**config.mk**
```make
export PLATFORM = asap7
export DESIGN_NAME = lock_code_enroll
export DESIGN_NICKNAME = d
export VERILOG_FILES = /design/src/rtl/lock_pkg.sv /design/src/rtl/rise_detect_vec.sv /design/src/rtl/lock_code_enroll.sv
export SDC_FILE = /design/constraint.sdc
export NUM_CORES = 1
export LEC_CHECK = 0
export BUFFER_PORTS_ARGS = -buffer_cell BUFx2_ASAP7_75t_R
export CORE_ASPECT_RATIO = 0.9
export CORE_UTILIZATION = 53
export CORNER = BC
export DETAILED_ROUTE_END_ITERATION = 7
export HOLD_SLACK_MARGIN = 6.0
export PLACE_DENSITY_LB_ADDON = 0.15
export SETUP_SLACK_MARGIN = 10.0
export SLEW_MARGIN = 20
export SYNTH_ARGS = -nofsm -noshare
export SYNTH_HDL_FRONTEND = slang
export SYNTH_SLANG_ARGS = --single-unit
```
**constraint.sdc**
```tcl
# times in ps, capacitances in fF
create_clock -name clk -period 230 [get_ports clk]
set_input_delay 23 -clock clk [delete_from_list [all_inputs] [get_ports clk]]
set_output_delay 23 -clock clk [all_outputs]
set_load 3 [all_outputs]
```
**src/rtl/lock_pkg.sv**
```systemverilog
// lock_pkg: definitions shared by the lock code enrollment block and the lock
// FSM that reads the committed code.
//   - FSM state encodings (also shown on the debug LEDs)
//   - code geometry (presses, switch count, index width, timeout)
//   - DEFAULT_CODE, the code published out of reset
//   - slot_get / slot_set helpers for the packed index vector
package lock_pkg;

  localparam int CODE_LEN_DEF    = 4;
  localparam int NSW_DEF         = 8;
  localparam int IDX_W           = 3;   // 2**IDX_W must cover every switch
  localparam int TIMEOUT_CYC_DEF = 10;
  localparam int CODE_W          = CODE_LEN_DEF * IDX_W;

  typedef enum logic [2:0] {
    ST_IDLE    = 3'd0,
    ST_CAPTURE = 3'd1,
    ST_CONFIRM = 3'd2,
    ST_DONE    = 3'd3,
    ST_ERROR   = 3'd4
  } state_e;

  typedef logic [CODE_W-1:0] code_t;

  // Slot 0 (first press) sits in the low bits: slots read {0,1,2,3}.
  localparam code_t DEFAULT_CODE = {3'd3, 3'd2, 3'd1, 3'd0};

  function automatic logic [IDX_W-1:0] slot_get(input code_t code, input int unsigned slot);
    return code[slot*IDX_W +: IDX_W];
  endfunction

  function automatic code_t slot_set(input code_t code, input int unsigned slot,
                                     input logic [IDX_W-1:0] idx);
    code_t r;
    r = code;
    r[slot*IDX_W +: IDX_W] = idx;
    return r;
  endfunction

endpackage

```
**src/rtl/rise_detect_vec.sv**
```systemverilog
// rise_detect_vec: registered rising-edge detector across a switch bank.
// Ports:
//   clk        in   clock, rising edge
//   clear      in   asynchronous active-low reset
//   sw         in   NSW switch levels, synchronous to clk
//   rise_any   out  at least one switch rose (as of the previous edge)
//   rise_multi out  two or more switches rose together
//   rise_idx   out  index of the risen switch (meaningful when exactly one rose)
module rise_detect_vec #(
  parameter int NSW   = 8,
  parameter int IDX_W = 3
) (
  input  logic             clk,
  input  logic             clear,
  input  logic [NSW-1:0]   sw,
  output logic             rise_any,
  output logic             rise_multi,
  output logic [IDX_W-1:0] rise_idx
);

  logic [NSW-1:0] prev_q;
  logic [NSW-1:0] rise_q;

  // prev_q follows the level every cycle regardless of what the consumer is
  // doing, so a switch held across an idle period never shows up as a rise.
  always_ff @(posedge clk or negedge clear) begin
    if (!clear) begin
      prev_q <= '0;
      rise_q <= '0;
    end else begin
      prev_q <= sw;
      rise_q <= sw & ~prev_q;
    end
  end

  assign rise_any   = |rise_q;
  // Clearing the lowest set bit leaves something only if more than one bit is set.
  assign rise_multi = |(rise_q & (rise_q - NSW'(1)));

  // One-hot to index: OR together the index of every set bit.
  logic [IDX_W-1:0] idx_terms [NSW];

  generate
    for (genvar gi = 0; gi < NSW; gi++) begin : g_idx
      assign idx_terms[gi] = rise_q[gi] ? IDX_W'(gi) : '0;
    end
  endgenerate

  always_comb begin
    rise_idx = '0;
    for (int i = 0; i < NSW; i++) begin
      rise_idx = rise_idx | idx_terms[i];
    end
  end

endmodule

```
**src/rtl/lock_code_enroll.sv**
```systemverilog
// lock_code_enroll: captures a new unlock code from the switch bank, optionally
// asks for it a second time, and publishes it to the lock FSM.
// Build option: define LOCK_ENROLL_CONFIRM_EN to require the confirm pass;
// without it CAPTURE commits directly after the last press.
// Ports:
//   clk        in   clock, rising edge
//   clear      in   asynchronous active-low reset
//   sw         in   NSW switch levels, synchronous to clk
//   enroll     in   enrollment request level (rising edge starts enrollment)
//   code_out   out  committed code, slot i at [i*IDX_W +: IDX_W]
//   code_valid out  set once any enrollment has committed
//   busy       out  CAPTURE or CONFIRM
//   done       out  one-cycle pulse on commit
//   error      out  one-cycle pulse on abort
//   state_out  out  current state code for debug LEDs
module lock_code_enroll
  import lock_pkg::*;
#(
  parameter int NSW         = NSW_DEF,
  parameter int TIMEOUT_CYC = TIMEOUT_CYC_DEF
) (
  input  logic              clk,
  input  logic              clear,
  input  logic [NSW-1:0]    sw,
  input  logic              enroll,
  output logic [CODE_W-1:0] code_out,
  output logic              code_valid,
  output logic              busy,
  output logic              done,
  output logic              error,
  output logic [2:0]        state_out
);

  // Code length is fixed by the package because the lock FSM shares the layout.
  localparam int CODE_LEN = CODE_LEN_DEF;
  localparam int CNT_W    = $clog2(CODE_LEN);
  localparam int TMR_W    = $clog2(TIMEOUT_CYC);
  localparam logic [CNT_W-1:0] CNT_LAST = CNT_W'(CODE_LEN - 1);
  localparam logic [TMR_W-1:0] TMR_LAST = TMR_W'(TIMEOUT_CYC - 1);

  logic             rise_any;
  logic             rise_multi;
  logic [IDX_W-1:0] rise_idx;

  rise_detect_vec #(
    .NSW   (NSW),
    .IDX_W (IDX_W)
  ) u_rise (
    .clk        (clk),
    .clear      (clear),
    .sw         (sw),
    .rise_any   (rise_any),
    .rise_multi (rise_multi),
    .rise_idx   (rise_idx)
  );

  state_e           state_q, state_d;
  logic [CNT_W-1:0] cnt_q, cnt_d;
  logic [TMR_W-1:0] tmr_q, tmr_d;
  code_t            shadow_q, shadow_d;
  code_t            code_q, code_d;
  logic             valid_q, valid_d;
  logic             enroll_prev_q, enroll_rise_q;

  always_comb begin
    state_d  = state_q;
    cnt_d    = cnt_q;
    tmr_d    = tmr_q;
    shadow_d = shadow_q;
    code_d   = code_q;
    valid_d  = valid_q;

    unique case (state_q)
      ST_IDLE: begin
        // Switch rises are dropped here, including one coincident with enroll.
        if (enroll_rise_q) begin
          state_d = ST_CAPTURE;
          cnt_d   = '0;
          tmr_d   = '0;
        end
      end

      ST_CAPTURE: begin
        if (rise_multi) begin
          state_d = ST_ERROR;
        end else if (rise_any) begin
          // A press in the expiry cycle is checked first, so it beats the timeout.
          shadow_d = slot_set(shadow_q, 32'(cnt_q), rise_idx);
          tmr_d    = '0;
          if (cnt_q == CNT_LAST) begin
            cnt_d = '0;
`ifdef LOCK_ENROLL_CONFIRM_EN
            state_d = ST_CONFIRM;
`else
            state_d = ST_DONE;
`endif
          end else begin
            cnt_d = cnt_q + CNT_W'(1);
          end
        end else if (tmr_q == TMR_LAST) begin
          state_d = ST_ERROR;
        end else begin
          tmr_d = tmr_q + TMR_W'(1);
        end
      end

`ifdef LOCK_ENROLL_CONFIRM_EN
      ST_CONFIRM: begin
        if (rise_multi) begin
          state_d = ST_ERROR;
        end else if (rise_any) begin
          tmr_d = '0;
          if (rise_idx != slot_get(shadow_q, 32'(cnt_q))) begin
            state_d = ST_ERROR;
          end else if (cnt_q == CNT_LAST) begin
            cnt_d   = '0;
            state_d = ST_DONE;
          end else begin
            cnt_d = cnt_q + CNT_W'(1);
          end
        end else if (tmr_q == TMR_LAST) begin
          state_d = ST_ERROR;
        end else begin
          tmr_d = tmr_q + TMR_W'(1);
        end
      end
`endif

      ST_DONE: begin
        state_d = ST_IDLE;
      end

      ST_ERROR: begin
        shadow_d = '0;
        state_d  = ST_IDLE;
      end

      default: begin
        state_d = ST_IDLE;
      end
    endcase

    // Publish on the edge that enters DONE so code_out and done line up.
    // shadow_d already holds the final press when confirm is compiled out.
    if (state_d == ST_DONE) begin
      code_d  = shadow_d;
      valid_d = 1'b1;
    end
  end

  always_ff @(posedge clk or negedge clear) begin
    if (!clear) begin
      state_q       <= ST_IDLE;
      cnt_q         <= '0;
      tmr_q         <= '0;
      shadow_q      <= '0;
      code_q        <= DEFAULT_CODE;
      valid_q       <= 1'b0;
      enroll_prev_q <= 1'b0;
      enroll_rise_q <= 1'b0;
    end else begin
      state_q       <= state_d;
      cnt_q         <= cnt_d;
      tmr_q         <= tmr_d;
      shadow_q      <= shadow_d;
      code_q        <= code_d;
      valid_q       <= valid_d;
      enroll_prev_q <= enroll;
      enroll_rise_q <= enroll & ~enroll_prev_q;
    end
  end

  assign code_out   = code_q;
  assign code_valid = valid_q;
  assign busy       = (state_q == ST_CAPTURE) || (state_q == ST_CONFIRM);
  assign done       = (state_q == ST_DONE);
  assign error      = (state_q == ST_ERROR);
  assign state_out  = state_q;

endmodule

```
Yosys cells after proc, flatten, opt, wreduce, memory -nomap -nowiden --
Index checks and enable logic that the tools add are counted.
Word-level totals: output and inout port bits 19, logic and storage cells 73, flip-flop bits (word level) 52
Cells by class: eq/ne operators 11, mux-type cells 27, bitwise operators 11, add/subtract/negate cells 4, $mul 1, reduce and logical (&&, ||, !) cells 7, shift-type cells 2
Operators by type and width (count):
- $neg 4->34 | 1
- $shift 3x34->12 const A | 1
- $shiftx 3x34->12 | 1
- $mux 3 | 9
- $mux 12 | 2
- $pmux 12 s2 | 1
- $or 3x3->3 | 6
- $and 8x8->8 | 2
- $mux 4 | 4
- $reduce_or 8->1 | 2
- $bwmux 12 | 1
- $mux 2 | 6
- $eq 3x2->1 const B | 3
- $not 8->8 | 1
- $pmux 4 s2 | 1
- $reduce_and 4->1 | 2
- $sub 8x1->8 const B | 1
- $ne 2x2->1 const B | 3
- $pmux 3 s2 | 1
- $add 4x1->4 const B | 1
- $eq 4x4->1 const B | 1
- $mul 2x2->4 const B | 1
- $pmux 2 s2 | 1
- $eq 3x1->1 const B | 1
- other kinds (10) | 10

Depth between registers and ports, before layout --
Gate-level depths: netlist of the first run.
depth after elaboration 12, gate-level depth with buffers 8

Hierarchy --
A second synthesis of the first run with hierarchy kept.
Second synthesis, totals: cell total of the unflattened synthesis 214, area total of the unflattened synthesis 34.394 µm²
Modules (own cells, without submodules):
- lock_code_enroll | area an instance 25.500 µm², instances 1, cells each 170, sequential area each 12.889 µm²
- rise_detect_vec | area an instance 8.894 µm², instances 1, cells each 44, sequential area each 6.065 µm²

Worst setup path before layout of the first run --
No wires, ideal clock.
path type flip-flop to flip-flop, start register u_rise.rise_q[5], end register code_q[10], in the netlist code_out[10], setup time 14.7 ps, data arrival time 216.5 ps, slack -1.2 ps, buffers on the path 3, required time 215.3 ps, stages on the path, launching flop included 9, path through DFFASRHQNx1 MAJx2 OA211x2 BUFx6f OA211x2 BUFx6f NAND2x1 BUFx3 OA21x2
Between the ends: cells in the longest elaborated chain, start to end 9
RTL lines:
- from (decl) | line rise_detect_vec.sv:22 | logic [NSW-1:0] rise_q;
- from (signal assigned) | line rise_detect_vec.sv:32 | rise_q <= sw & ~prev_q;
- parallel branches: the longest is 9 deep, another holds $sub 8x1->8
- to (signal assigned) | line lock_code_enroll.sv:166 | code_q <= code_d;
- to (decl) | line lock_code_enroll.sv:61 | code_t code_q, code_d;
Parallel ways; which one is timed is not known. A chain may end at the register's enable or synchronous reset.

Worst setup path after layout of the first run --
start register u_rise.rise_q[5], end register code_q[0], in the netlist code_out[0]
Between the ends: cells in the longest elaborated chain, start to end 9
RTL lines:
- $mux 3 | line rise_detect_vec.sv:45 | assign idx_terms[gi] = rise_q[gi] ? IDX_W'(gi) : '0;
- $or 3x3->3 (3 in a row) | line rise_detect_vec.sv:52 | rise_idx = rise_idx | idx_terms[i];
- $shiftx 3x34->12 | line lock_pkg.sv:36 | r[slot*IDX_W +: IDX_W] = idx;
- $bwmux 12 | line lock_pkg.sv:36
- $mux 12 | line lock_code_enroll.sv:86 | end else if (rise_any) begin
- $mux 12 (*) | line lock_code_enroll.sv:84 | if (rise_multi) begin
- $pmux 12 s2 (*) | line lock_code_enroll.sv:73 | unique case (state_q)
- via shadow_d[0] | line lock_code_enroll.sv:60 | code_t shadow_q, shadow_d;
The timed path passes the listed nets; every way through them passes the cells marked *.

==> results of run 1 <==
==> cell families after synthesis <==
group / count (synthesis)
compound gates: 67
simple gates: 76
xor+xnor: 2
flops: 52
other cells: 1
fa+ha+maj: 1
buf+inv: 47
==> flip-flops by register name, indices dropped and copies added, names as in the netlist <==
signal / flops
code_valid: 1
u_rise.rise_q: 8
u_rise.prev_q: 8
tmr_q: 4
state_out: 3
code_out: 12
enroll_rise_q: 1
cnt_q: 2
enroll_prev_q: 1
shadow_q: 12
==> layout make-up <==
class	count	area [um^2]
Tie cell	52	2.274
Inverter	33	1.443
Timing Repair Buffer	74	5.657
Sequential cell	52	19.71
Tap cell	58	1.691
Fill cell	367	21.46
Clock buffer	8	1.006
Multi-Input combinational cell	147	16.10
==> timing repair <==
action / 4_1_cts / 5_1_grt
gates resized for setup: 2 / 5
setup endpoints to repair: 4 / 10
cloned: 1 / 0
pin swaps: 1 / 3
setup buffers: 0 / 1
hold buffers: 31 / 0
hold endpoints to repair: 43 / 0
==> metal layers <==
metal | global-route usage, % | vias up | part of all wire (%)
M1 | - | 1020 | -
M2 | 16.86 | 1462 | 36
M3 | 17.44 | 141 | 53
M4 | 2.462 | 21 | 8.3
M5 | 1.865 | 0 | 2.2
M6 | 0 | 0 | 0
M7 | 0 | - | 0
==> power breakdown <==
| part | switching, mW | leakage, nW | internal [mW] |
|---|---|---|---|
| registers | 0.0184 | 5.52 | 0.268 |
| clock network | 0.104 | 0.826 | 0.109 |
| logic | 0.145 | 17.8 | 0.108 |
==> final timing paths <==
kind	startpoint	to	slack (ps)	depth (start not counted)
setup reg to reg	u_rise.rise_q[5]	code_out[0]	12	5
min in group asynchronous	clear	code_out[7]	11	4
max in group asynchronous	clear	shadow_q[9]	163	5
hold / removal	sw[4]	u_rise.prev_q[4]	11	4
hold reg to reg	u_rise.prev_q[2]	u_rise.rise_q[2]	35	1
setup / recovery	u_rise.rise_q[5]	code_out[0]	12	5
==> cell usage in the layout, fill, tap and decap left out, types with 2 or more instances in the layout <==
| cell | count |
|---|---|
| OAI21x1 | 7 |
| AND4x1 | 9 |
| TIEHIx1 | 52 |
| XOR2x2 | 2 |
| OA21x2 | 11 |
| BUFx4f | 2 |
| DFFASRHQNx1 | 52 |
| NAND3x1 | 2 |
| NOR3x1 | 3 |
| NAND3x2 | 2 |
| NOR2x1 | 8 |
| OR2x2 | 5 |
| OR3x1 | 2 |
| AO31x2 | 2 |
| INVx1 | 33 |
| AO221x1 | 3 |
| OAI22x1 | 2 |
| BUFx3 | 12 |
| AOI21x1 | 3 |
| AND4x2 | 3 |
| NAND2x1 | 5 |
| AND3x1 | 11 |
| AO21x1 | 24 |
| BUFx12 | 2 |
| AO32x1 | 4 |
| OA211x2 | 6 |
| AND2x2 | 23 |
| BUFx2 | 65 |
==> worst register-to-register path, stage by stage, from the launching register on <==
cell	delay, ps
DFFASRHQNx1	56
AND4x2	40
XOR2x1	34
NAND3x1	31
AO221x1	27
OA21x2	17
==> through the flow <==
step | area [um^2] | utilization (%) | power [mW]
after floorplan | 40.46 | - | 0.4887
after global placement | 43.99 | 63.44 | 0.5259
after detailed placement | 43.99 | 63.44 | 0.5283
after CTS | 47.46 | 68.44 | 0.7496
after global routing | 47.88 | 69.05 | 0.7758
final | 47.88 | 69.05 | 0.7530
==> metrics.md, run 1 <==
| Metric | Value |
|---|---|
| Status | completed |
| Minimum clock period | around 220 ps |
| Synth area leader | DFFASRHQNx1 |
| Placement row count | 29 |
| IO Pins | 30 |
| Post-synthesis sequential area ratio | 51.82% |
| Final setup violation count | 0 |
| Post-DR wirelength/cell | 1.618 um |
| Yosys reg bits | 52 |
| Setup WS pre-CTS | 9.475 ps |
| Critical Path AT | 247 ps |
| First-pass GRT wire length | about 1.1 mm |
| CP required | about 260 ps |
| Adder-cell share of the synthesized area | 0.3450% |
| Routability cong. | 0.5982 |
| CP delay by family, top | simple AND/OR/NAND/NOR gates |
| Simple-gate share of the synthesized area | 19.39% |
| Fraction of registers with async set/reset | 100.0% |
| Largest net degree at the start of global routing | 28 |
| Max-cap violations | 0 |
| Largest stage delay, worst path | 56 ps |
| Yosys warns | 1 |
| Share of cells above drive strength 1 | a little under two fifths |
| Final Instance Count excl. Fillers | 424 |
| Compound-Gate Fraction of Synth Area | 20.31% |
| Post-Place Cells | 383 |
| Main combinational cell family by area after synthesis | compound AO/OA/AOI/OAI gates |
| Longest Clk Path Bufs | 2 |
| Mapped Area | roughly 38 um^2 |
| Final Hold Violating Endpoints | 0 |
| Core ar. | 69.34 um^2 |
| Worst-skew pair later-pin latency | 43 ps |
| DR iter-0 viols | 70 |
| Max VDD drop | around 4.4 mV |
| Final Max Tran Viols | 0 |
| WS Path Type | register to register |
| Number of port buffers | 29 |
| Worst Path Buf+Inv | 0 |
| Total negative slack | 0 ps |
| Rel. slew slack | 77.27% |
| Post-synth top area share | 51.82% |
| DIE AREA | 109.7 um^2 |
| M4 wire len | 57 um |
| Crit share post-route | 94.76% |
| Hold/Removal Path Class | input pin to register |
| DP HPWL | slightly below 500 um |
| Cell Chain, Critical Path | AND4x2 -> XOR2x1 -> NAND3x1 -> AO221x1 -> OA21x2 |
| Wire length on M3 | 363 um |
| Detailed Routing Iterations Pass 1 | 3 |
| XOR/XNOR Fraction of Synth Area | 0.8432% |
| Gate Count Post-Synth | 246 |
| Power density cells | ~16000 nW/um^2 |
| Post-synth cell types | 33 |
| Die W | 10.93 um |
| H-tree levels | 2 |
| Avg Inst Size Synth | 0.1546 um^2 |
| Root buf cell | BUFx2 |
| Total wire length | 686 um |
| Via count | 2644 |
| CTS tree | built |
| Area growth syn-to-layout | 25.87% |
| Worst-path fanout max | 7 |
| Worst-Margin Slew | 72.75 ps |
| Reg clk slew, reported paths | 34 ps |
| Hold Slack | between 10 and 15 ps |
| CP endpoint kind | register |
| CP startpoint kind | register |
| RSZ-0062 raised after global routing | yes |
| Die Span Y | 10.04 um |
| Number of global-route vias before repair | 2400 |
| Top cells by count, synth | DFFASRHQNx1, INVx1, AO21x1 |
| Ranking of synthesized cells by area | DFFASRHQNx1, AO21x1, AND2x2 |
| Final nets | roughly 380 |
| Via density | between 6 and 7 |
| Total congestion overflow | 0 |
| Skew final | 5.266 ps |
| Synth Flop Type | DFFASRHQNx1 |
| Worst setup slack after layout | 12.06 ps |
| Leak | 24.20 nW |
| # clock sinks | 52 |
| Ant diodes | 0 |
| Fmax | roughly 4600 MHz |
| CTS Buf Count | 5 |
| Initial Utilization | 54.86% |
| Post-DRT Antenna Nets | 0 |
| Most frequent cell after synthesis | DFFASRHQNx1 |
| GR Util All Layers | 7.974% |
| WL M2 | 249 um |
| Critical path's slowest cell | DFFASRHQNx1 |
| DRC viols | 0 |
(Power assumes the default switching activity.)
==> run 2, diff against run 1 <==
--- a/config.mk
+++ b/config.mk
@@ -7,11 +7,13 @@
 export LEC_CHECK = 0
 export BUFFER_PORTS_ARGS = -buffer_cell BUFx2_ASAP7_75t_R
 export CORE_ASPECT_RATIO = 0.9
+export CORE_MARGIN = 1.5
 export CORE_UTILIZATION = 53
 export CORNER = BC
 export DETAILED_ROUTE_END_ITERATION = 7
 export HOLD_SLACK_MARGIN = 6.0
-export PLACE_DENSITY_LB_ADDON = 0.15
+export PLACE_DENSITY = 0.77
+export REMOVE_ABC_BUFFERS = 1
 export SETUP_SLACK_MARGIN = 10.0
 export SLEW_MARGIN = 20
 export SYNTH_ARGS = -nofsm -noshare
==> run 2 against run 1 <==
  * Clock-buffer cell count shrank 1
  * Sequential power is essentially flat
  * Sequential cell count is the same
  * Power shrank 4.7%
  * Clock power shrank 18%
  * Non-clock buffer count grew 6
  * Sequential share of layout area shrank 0.15 points
  * Final cell count grew 1.4%
  * Worst setup slack gained 1.6 ps
  * Critical path depth grew 2
  * Critical endpoint is now code_out[5]
==> metrics.md, run 2 (same netlist as run 1, synthesis figures left out) <==
| Metric | Value |
|---|---|
| Internal | 448.6 uW (-7.6%) |
| Final Hold Violating Endpoints | 0 (unchanged) |
| CP required | 261 ps (+2 ps) |
| Final nets | 382 (+1.6%) |
| Area after DPL | 44.16 um^2 (+0.40%) |
| Gr busiest metal | M2 |
| RSZ-0062 raised after global routing | yes |
| Worst setup slack after layout | 13.69 ps (+1.624 ps) |
| Placement row count | 29 (unchanged) |
| GR Util All Layers | 6.764% (-1.2 points) |
| CP delay by family, top | compound AO/OA/AOI/OAI gates |
| CP most frequent cell | AND3x1 |
| Commonest cells after routing, fill and taps aside | BUFx2, DFFASRHQNx1, TIEHIx1 |
| IO Pins | 30 (unchanged) |
| Power density cells | 14930 nW/um^2 (-5.1%) |
| Critical path's slowest cell | DFFASRHQNx1 |
| Leading cell type in the layout, fill and taps excluded | BUFx2 |
| Die W | 11.93 um (+9.1%) |
| Wire length on M3 | 373 um (+2.8%) |
| Critical Path AT | 247 ps (about the same) |
| Seq pwr share | 39.9% (+1.8 points) |
| Comb pwr share | 35.9% (+2.3 points) |
| Skew final | 4.357 ps (-0.9083 ps) |
| Worst-path fanout max | 17 (+10) |
| Crit share post-route | 94.05% (-0.71 points) |
| Worst Path Buf+Inv | 2 (+2) |
| Post-DR wirelength/cell | 1.640 um (+1.3%) |
| Total negative slack | 0 ps (unchanged) |
| CTS tree | built |
| DIE AREA | 131.7 um^2 (+20%) |
| Setup WS pre-CTS | 6.278 ps (-3.197 ps) |
| Post-Place Cells | 385 (+0.52%) |
| Area growth syn-to-layout | 26.33% |
| R2R setup slack | 14 ps (+2 ps) |
| Hold Slack | 8.924 ps (-2.357 ps) |
| Largest stage delay, worst path | 52 ps (-4 ps) |
| CP endpoint kind | register |
| Final setup violation count | 0 (unchanged) |
| Detailed Routing Iterations Pass 1 | 4 (+1) |
| WS Path Type | register to register |
| Total Power | 717.5 uW (-4.7%) |
| Post-DRT Antenna Nets | 0 (unchanged) |
| # clock sinks | 52 (unchanged) |
| Share of cells above drive strength 1 | 38.98% (+0.73 points) |
| Ant diodes | 0 (unchanged) |
| Reg-to-reg startpoint | u_rise.rise_q[5] |
| Total congestion overflow | 0 (unchanged) |
| WL M2 | 238 um (-4.4%) |
| Leak | 24.63 nW (+1.8%) |
| M2 global-route usage | 14.42% (-2.4 points) |
| Max VDD drop | 3.578 mV (-19%) |
| Fmax | 4623 MHz (+0.75%) |
| Initial Utilization | 54.52% (-0.33 points) |
| CTS Buf Count | 5 (unchanged) |
| Reg2reg path depth | 7 (+2) |
| Final Instance Count excl. Fillers | 430 (+1.4%) |
| H-tree levels | 2 (unchanged) |
| Global Route M3 Usage | 14.23% (-3.2 points) |
| M4 wire len | 76 um (+33%) |
| Die Span Y | 11.04 um (+10%) |
| Largest net degree at the start of global routing | 42 (+50%) |
| Minimum clock period | 216.3 ps (-1.624 ps) |
| DP HPWL | 509.6 um (+3.5%) |
| Worst-Margin Slew | 135.1 ps (+62.39 ps) |
| Number of port buffers | 29 (unchanged) |
| Final Instance Area | 48.06 um^2 (+0.37%) |
| Net Sw Frac | 37.48% (+1.9 points) |
| DR iter-0 viols | 44 (-37%) |
| Final Max Tran Viols | 0 (unchanged) |
| Hold/Removal Path Class | input pin to asynchronous set/reset pin |
| Rel. slew slack | 57.77% (-19 points) |
| CP startpoint kind | register |
| Number of global-route vias before repair | 2516 (+4.8%) |
| Via density | 6.342 (+1.7%) |
| Critical R2R Capture | code_out[5] |
| GR Layer Usage M4 | 2.288% (-0.17 points) |
| First-pass GRT wire length | 1.152 mm (+2.5%) |
| Core ar. | 69.77 um^2 (+0.61%) |
| Via count | 2727 (+3.1%) |
| Post-layout util | 68.88% (-0.17 points) |
| Max-cap violations | 0 (unchanged) |
| Longest Clk Path Bufs | 2 (unchanged) |
| Total wire length | 705 um (+2.8%) |
| Root buf cell | BUFx2 |
| Clock power share | 24.2% (-4.1 points) |
| Routability cong. | 0.5563 (-7.0%) |
| Reg clk slew, reported paths | 35 ps (about the same) |
| DRC viols | 0 (unchanged) |
| Fillers | 359 (-2.2%) |
| Status | completed |
| P_sw | 268.9 uW (+0.46%) |
| Worst-skew pair later-pin latency | 42 ps (about the same) |
| Cell Chain, Critical Path | BUFx3 -> AO31x2 -> OA211x2 -> BUFx4f -> AND3x1 -> AND3x1 -> OA31x2 |
## run 2: worst max path at each step
| stage | from | end | slack, ps | depth (start not counted) |
|---|---|---|---|---|
| finish | u_rise.rise_q[5] | code_out[5] | 14 | 7 |
| floorplan | state_out[0] | code_out[5] | -56 | 5 |
| global placement | u_rise.rise_q[5] | code_out[6] | 8 | 6 |
| CTS | u_rise.rise_q[5] | shadow_q[8] | 11 | 7 |
| global route | u_rise.rise_q[5] | code_out[5] | 9 | 7 |
| detailed placement | u_rise.rise_q[5] | code_out[5] | 6 | 5 |
## run 2: cell type report
cell class / instances / area, um^2 / area share (%)
Tie cell: 52 / 2.274 / 4.733
Clock inverter: 1 / 0.07290 / 0.1517
Clock buffer: 7 / 0.6707 / 1.396
Multi-Input combinational cell: 147 / 15.94 / 33.16
Sequential cell: 52 / 19.71 / 41.02
Tap cell: 58 / 1.691 / 3.519
Inverter: 33 / 1.443 / 3.004
Timing Repair Buffer: 80 / 6.255 / 13.02
## run 2: power groups by stage
stage | clock (mW) | combinational, mW | sequential, mW
after floorplan | 0 | 0.175 | 0.297
after CTS | 0.176 | 0.252 | 0.286
after global placement | 0 | 0.233 | 0.293
after detailed placement | 0 | 0.235 | 0.294
after global routing | 0.186 | 0.269 | 0.288
final | 0.174 | 0.257 | 0.286
## run 2: worst reg2reg max path: cells and delay by family (launching register included)
family / cells / stage delay [ps]
AO/OA/AOI/OAI: 3 / 57
buffers and inverters: 2 / 40
flip-flops: 1 / 52
AND/OR/NAND/NOR: 2 / 55
## run 2: layer usage
layer | share of wire [%] | vias to the layer above
M7 | 0 | -
M6 | 0 | 0
M5 | 2.4 | 0
M4 | 11 | 22
M3 | 53 | 170
M2 | 34 | 1501
M1 | - | 1034
## run 2: repair_timing
item                       4_1_cts  5_1_grt
pin swaps                        4        4
setup endpoints to repair       13       11
hold endpoints to repair        30        0
setup buffers                    4        4
gates resized for setup          3        3
hold buffers                    28        0
gates cloned                     1        0
==> run 3, diff against run 2 <==
--- a/config.mk
+++ b/config.mk
@@ -8,11 +8,10 @@
 export BUFFER_PORTS_ARGS = -buffer_cell BUFx2_ASAP7_75t_R
 export CORE_ASPECT_RATIO = 0.9
 export CORE_MARGIN = 1.5
-export CORE_UTILIZATION = 53
+export CORE_UTILIZATION = 30
 export CORNER = BC
 export DETAILED_ROUTE_END_ITERATION = 7
 export HOLD_SLACK_MARGIN = 6.0
-export PLACE_DENSITY = 0.77
 export REMOVE_ABC_BUFFERS = 1
 export SETUP_SLACK_MARGIN = 10.0
 export SLEW_MARGIN = 20
==> run 3 against run 2 <==
  * Register-to-register slack barely moved
  * Power rose by 0.63%
  * Final cell count rose by 3.0%
  * Combinational power barely moved
  * Non-clock buffer count fell by 7
  * Highest routed layer unchanged
  * Sequential power barely moved
  * Hold slack got worse by 6.4 ps
  * Clock power rose by 3%
  * Clock skew fell by 0.68 ps
  * Sequential cell count did not move
  * Critical path depth fell by 1
  * Critical endpoint is now code_out[11]
  * Largest power group unchanged
  * Clock-buffer cell count fell by 2
==> metrics.md, run 3 (same netlist as run 1, synthesis figures left out) <==
| Metric | Value |
|---|---|
| Share of cells above drive strength 1 | 38.08% (-0.90 points) |
| Number of global-route vias before repair | 2616 (+4.0%) |
| Post-layout util | 38.87% (-30 points) |
| Final nets | 375 (-1.8%) |
| Worst-path fanout max | 12 (-5) |
| DRC viols | 0 (unchanged) |
| Via density | 6.208 (-2.1%) |
| Die Span Y | 13.68 um (+24%) |
| Commonest cells after routing, fill and taps aside | BUFx2, DFFASRHQNx1, TIEHIx1 |
| CTS tree | built |
| DIE AREA | 203.4 um^2 (+55%) |
| Root buf cell | BUFx4 |
| Ant diodes | 0 (unchanged) |
| Max VDD drop | 4.222 mV (+18%) |
| Total wire length | 777 um (+10%) |
| Global Route M3 Usage | 9.542% (-4.7 points) |
| GR Util All Layers | 4.672% (-2.1 points) |
| Via count | 2750 (+0.84%) |
| WS Path Type | register to register |
| Comb pwr share | 35.7% (-0.2 points) |
| Leak | 24.33 nW (-1.2%) |
| Area growth syn-to-layout | 27.25% |
| Post-DR wirelength/cell | 1.754 um (+7.0%) |
| Seq pwr share | 39.6% (-0.3 points) |
| Number of port buffers | 29 (unchanged) |
| Area after DPL | 44.60 um^2 (+0.99%) |
| Hold Slack | 2.486 ps (-6.438 ps) |
| Status | completed |
| Initial Utilization | 30.55% (-24 points) |
| Post-DRT Antenna Nets | 0 (unchanged) |
| Internal | 439.6 uW (-2.0%) |
| Leading cell type in the layout, fill and taps excluded | BUFx2 |
| H-tree levels | 2 (unchanged) |
| RSZ-0062 raised after global routing | no |
| Skew final | 3.675 ps (-0.6821 ps) |
| DR iter-0 viols | 64 (+45%) |
| GR Layer Usage M4 | 1.656% (-0.63 points) |
| Final Instance Area | 48.41 um^2 (+0.73%) |
| Gr busiest metal | M2 |
| Final Hold Violating Endpoints | 0 (unchanged) |
| Fmax | 4614 MHz (-0.19%) |
| CTS Buf Count | 5 (unchanged) |
| CP endpoint kind | register |
| Clock power share | 24.7% (+0.5 points) |
| Critical Path AT | 249 ps (+2 ps) |
| Max-cap violations | 0 (unchanged) |
| P_sw | 282.4 uW (+5.0%) |
| Detailed Routing Iterations Pass 1 | 3 (-1) |
| Total congestion overflow | 0 (unchanged) |
| Hold/Removal Path Class | input pin to asynchronous set/reset pin |
| First-pass GRT wire length | 1.252 mm (+8.7%) |
| Worst-Margin Slew | 124.9 ps (-10.21 ps) |
| Placement row count | 39 (+34%) |
| Worst-skew pair later-pin latency | 45 ps (+3 ps) |
| CP startpoint kind | register |
| Core ar. | 124.5 um^2 (+78%) |
| # clock sinks | 52 (unchanged) |
| Minimum clock period | 216.7 ps (+0.4131 ps) |
| IO Pins | 30 (unchanged) |
| Total negative slack | 0 ps (unchanged) |
| M2 global-route usage | 10.55% (-3.9 points) |
| DP HPWL | 563.4 um (+11%) |
| CP required | 262 ps (about the same) |
| Rel. slew slack | 60.96% (+3.2 points) |
| Power density cells | 14920 nW/um^2 (about the same) |
| Crit share post-route | 94.23% (+0.18 points) |
| Reg clk slew, reported paths | 24 ps (-11 ps) |
| Final Max Tran Viols | 0 (unchanged) |
| Net Sw Frac | 39.11% (+1.6 points) |
| Longest Clk Path Bufs | 2 (unchanged) |
| Largest net degree at the start of global routing | 36 (-14%) |
| Routability cong. | 0.5307 (-4.6%) |
| Die W | 14.87 um (+25%) |
| Final setup violation count | 0 (unchanged) |
[run 3: layer usage]
| layer | routed length [um] | vias to the layer above |
|---|---|---|
| M1 | - | 1019 |
| M4 | 61 | 19 |
| M7 | 0 | - |
| M6 | 0 | 0 |
| M5 | 11 | 0 |
| M3 | 392 | 144 |
| M2 | 311 | 1568 |
[run 3: layout make-up]
cell class | instances | area [um^2]
fill | 587 | 76.12
sequential | 52 | 19.71
multi-input combinational | 147 | 16.20
timing repair buffer | 73 | 5.730
tap | 78 | 2.274
tie | 52 | 2.274
inverter | 33 | 1.443
clock buffer | 5 | 0.5103
clock inverter | 3 | 0.2624
[run 3: power groups by stage]
stage / registers, mW / clock network [mW] / logic (mW)
global placement: 0.293 / 0 / 0.236
finish: 0.286 / 0.179 / 0.258
CTS: 0.286 / 0.181 / 0.251
floorplan: 0.297 / 0 / 0.175
global route: 0.288 / 0.191 / 0.269
detailed placement: 0.294 / 0 / 0.237
[run 3: worst max-delay path: stages (launching register included)]
cell and delay (ps):
DFFASRHQNx1 55, AND4x2 39, OA211x2 23, OA211x2 29
BUFx4f 23, AO21x1 15, OA21x2 16
[run 3: metrics by stage]
step                setup WS (ps)  instances  power [mW]
floorplan                  -55.82        283      0.4720
global placement            9.888        404      0.5290
detailed placement          8.118        404      0.5305
CTS                         10.09        442      0.7182
global route                10.53        443      0.7487
finish                      13.27        443      0.7220
[run 3: what timing repair did]
action | 4_1_cts | 5_1_grt
pin swaps | 2 | 1
setup buffers | 1 | 1
gates cloned | 1 | 0
gates resized for setup | 4 | 6
setup endpoints to repair | 11 | 14
endpoints found under the hold margin | 48 | 0
hold buffers | 28 | 0
[run 3: final timing paths]
path	from	end	slack [ps]	cells after the start
max	u_rise.rise_q[5]	code_out[11]	13	6
max reg2reg	u_rise.rise_q[5]	code_out[11]	13	6
max in group asynchronous	clear	shadow_q[3]	157	3
min reg2reg	u_rise.prev_q[0]	u_rise.rise_q[0]	36	1
min in group clk	sw[4]	u_rise.prev_q[4]	11	4
min	clear	u_rise.prev_q[5]	2	2
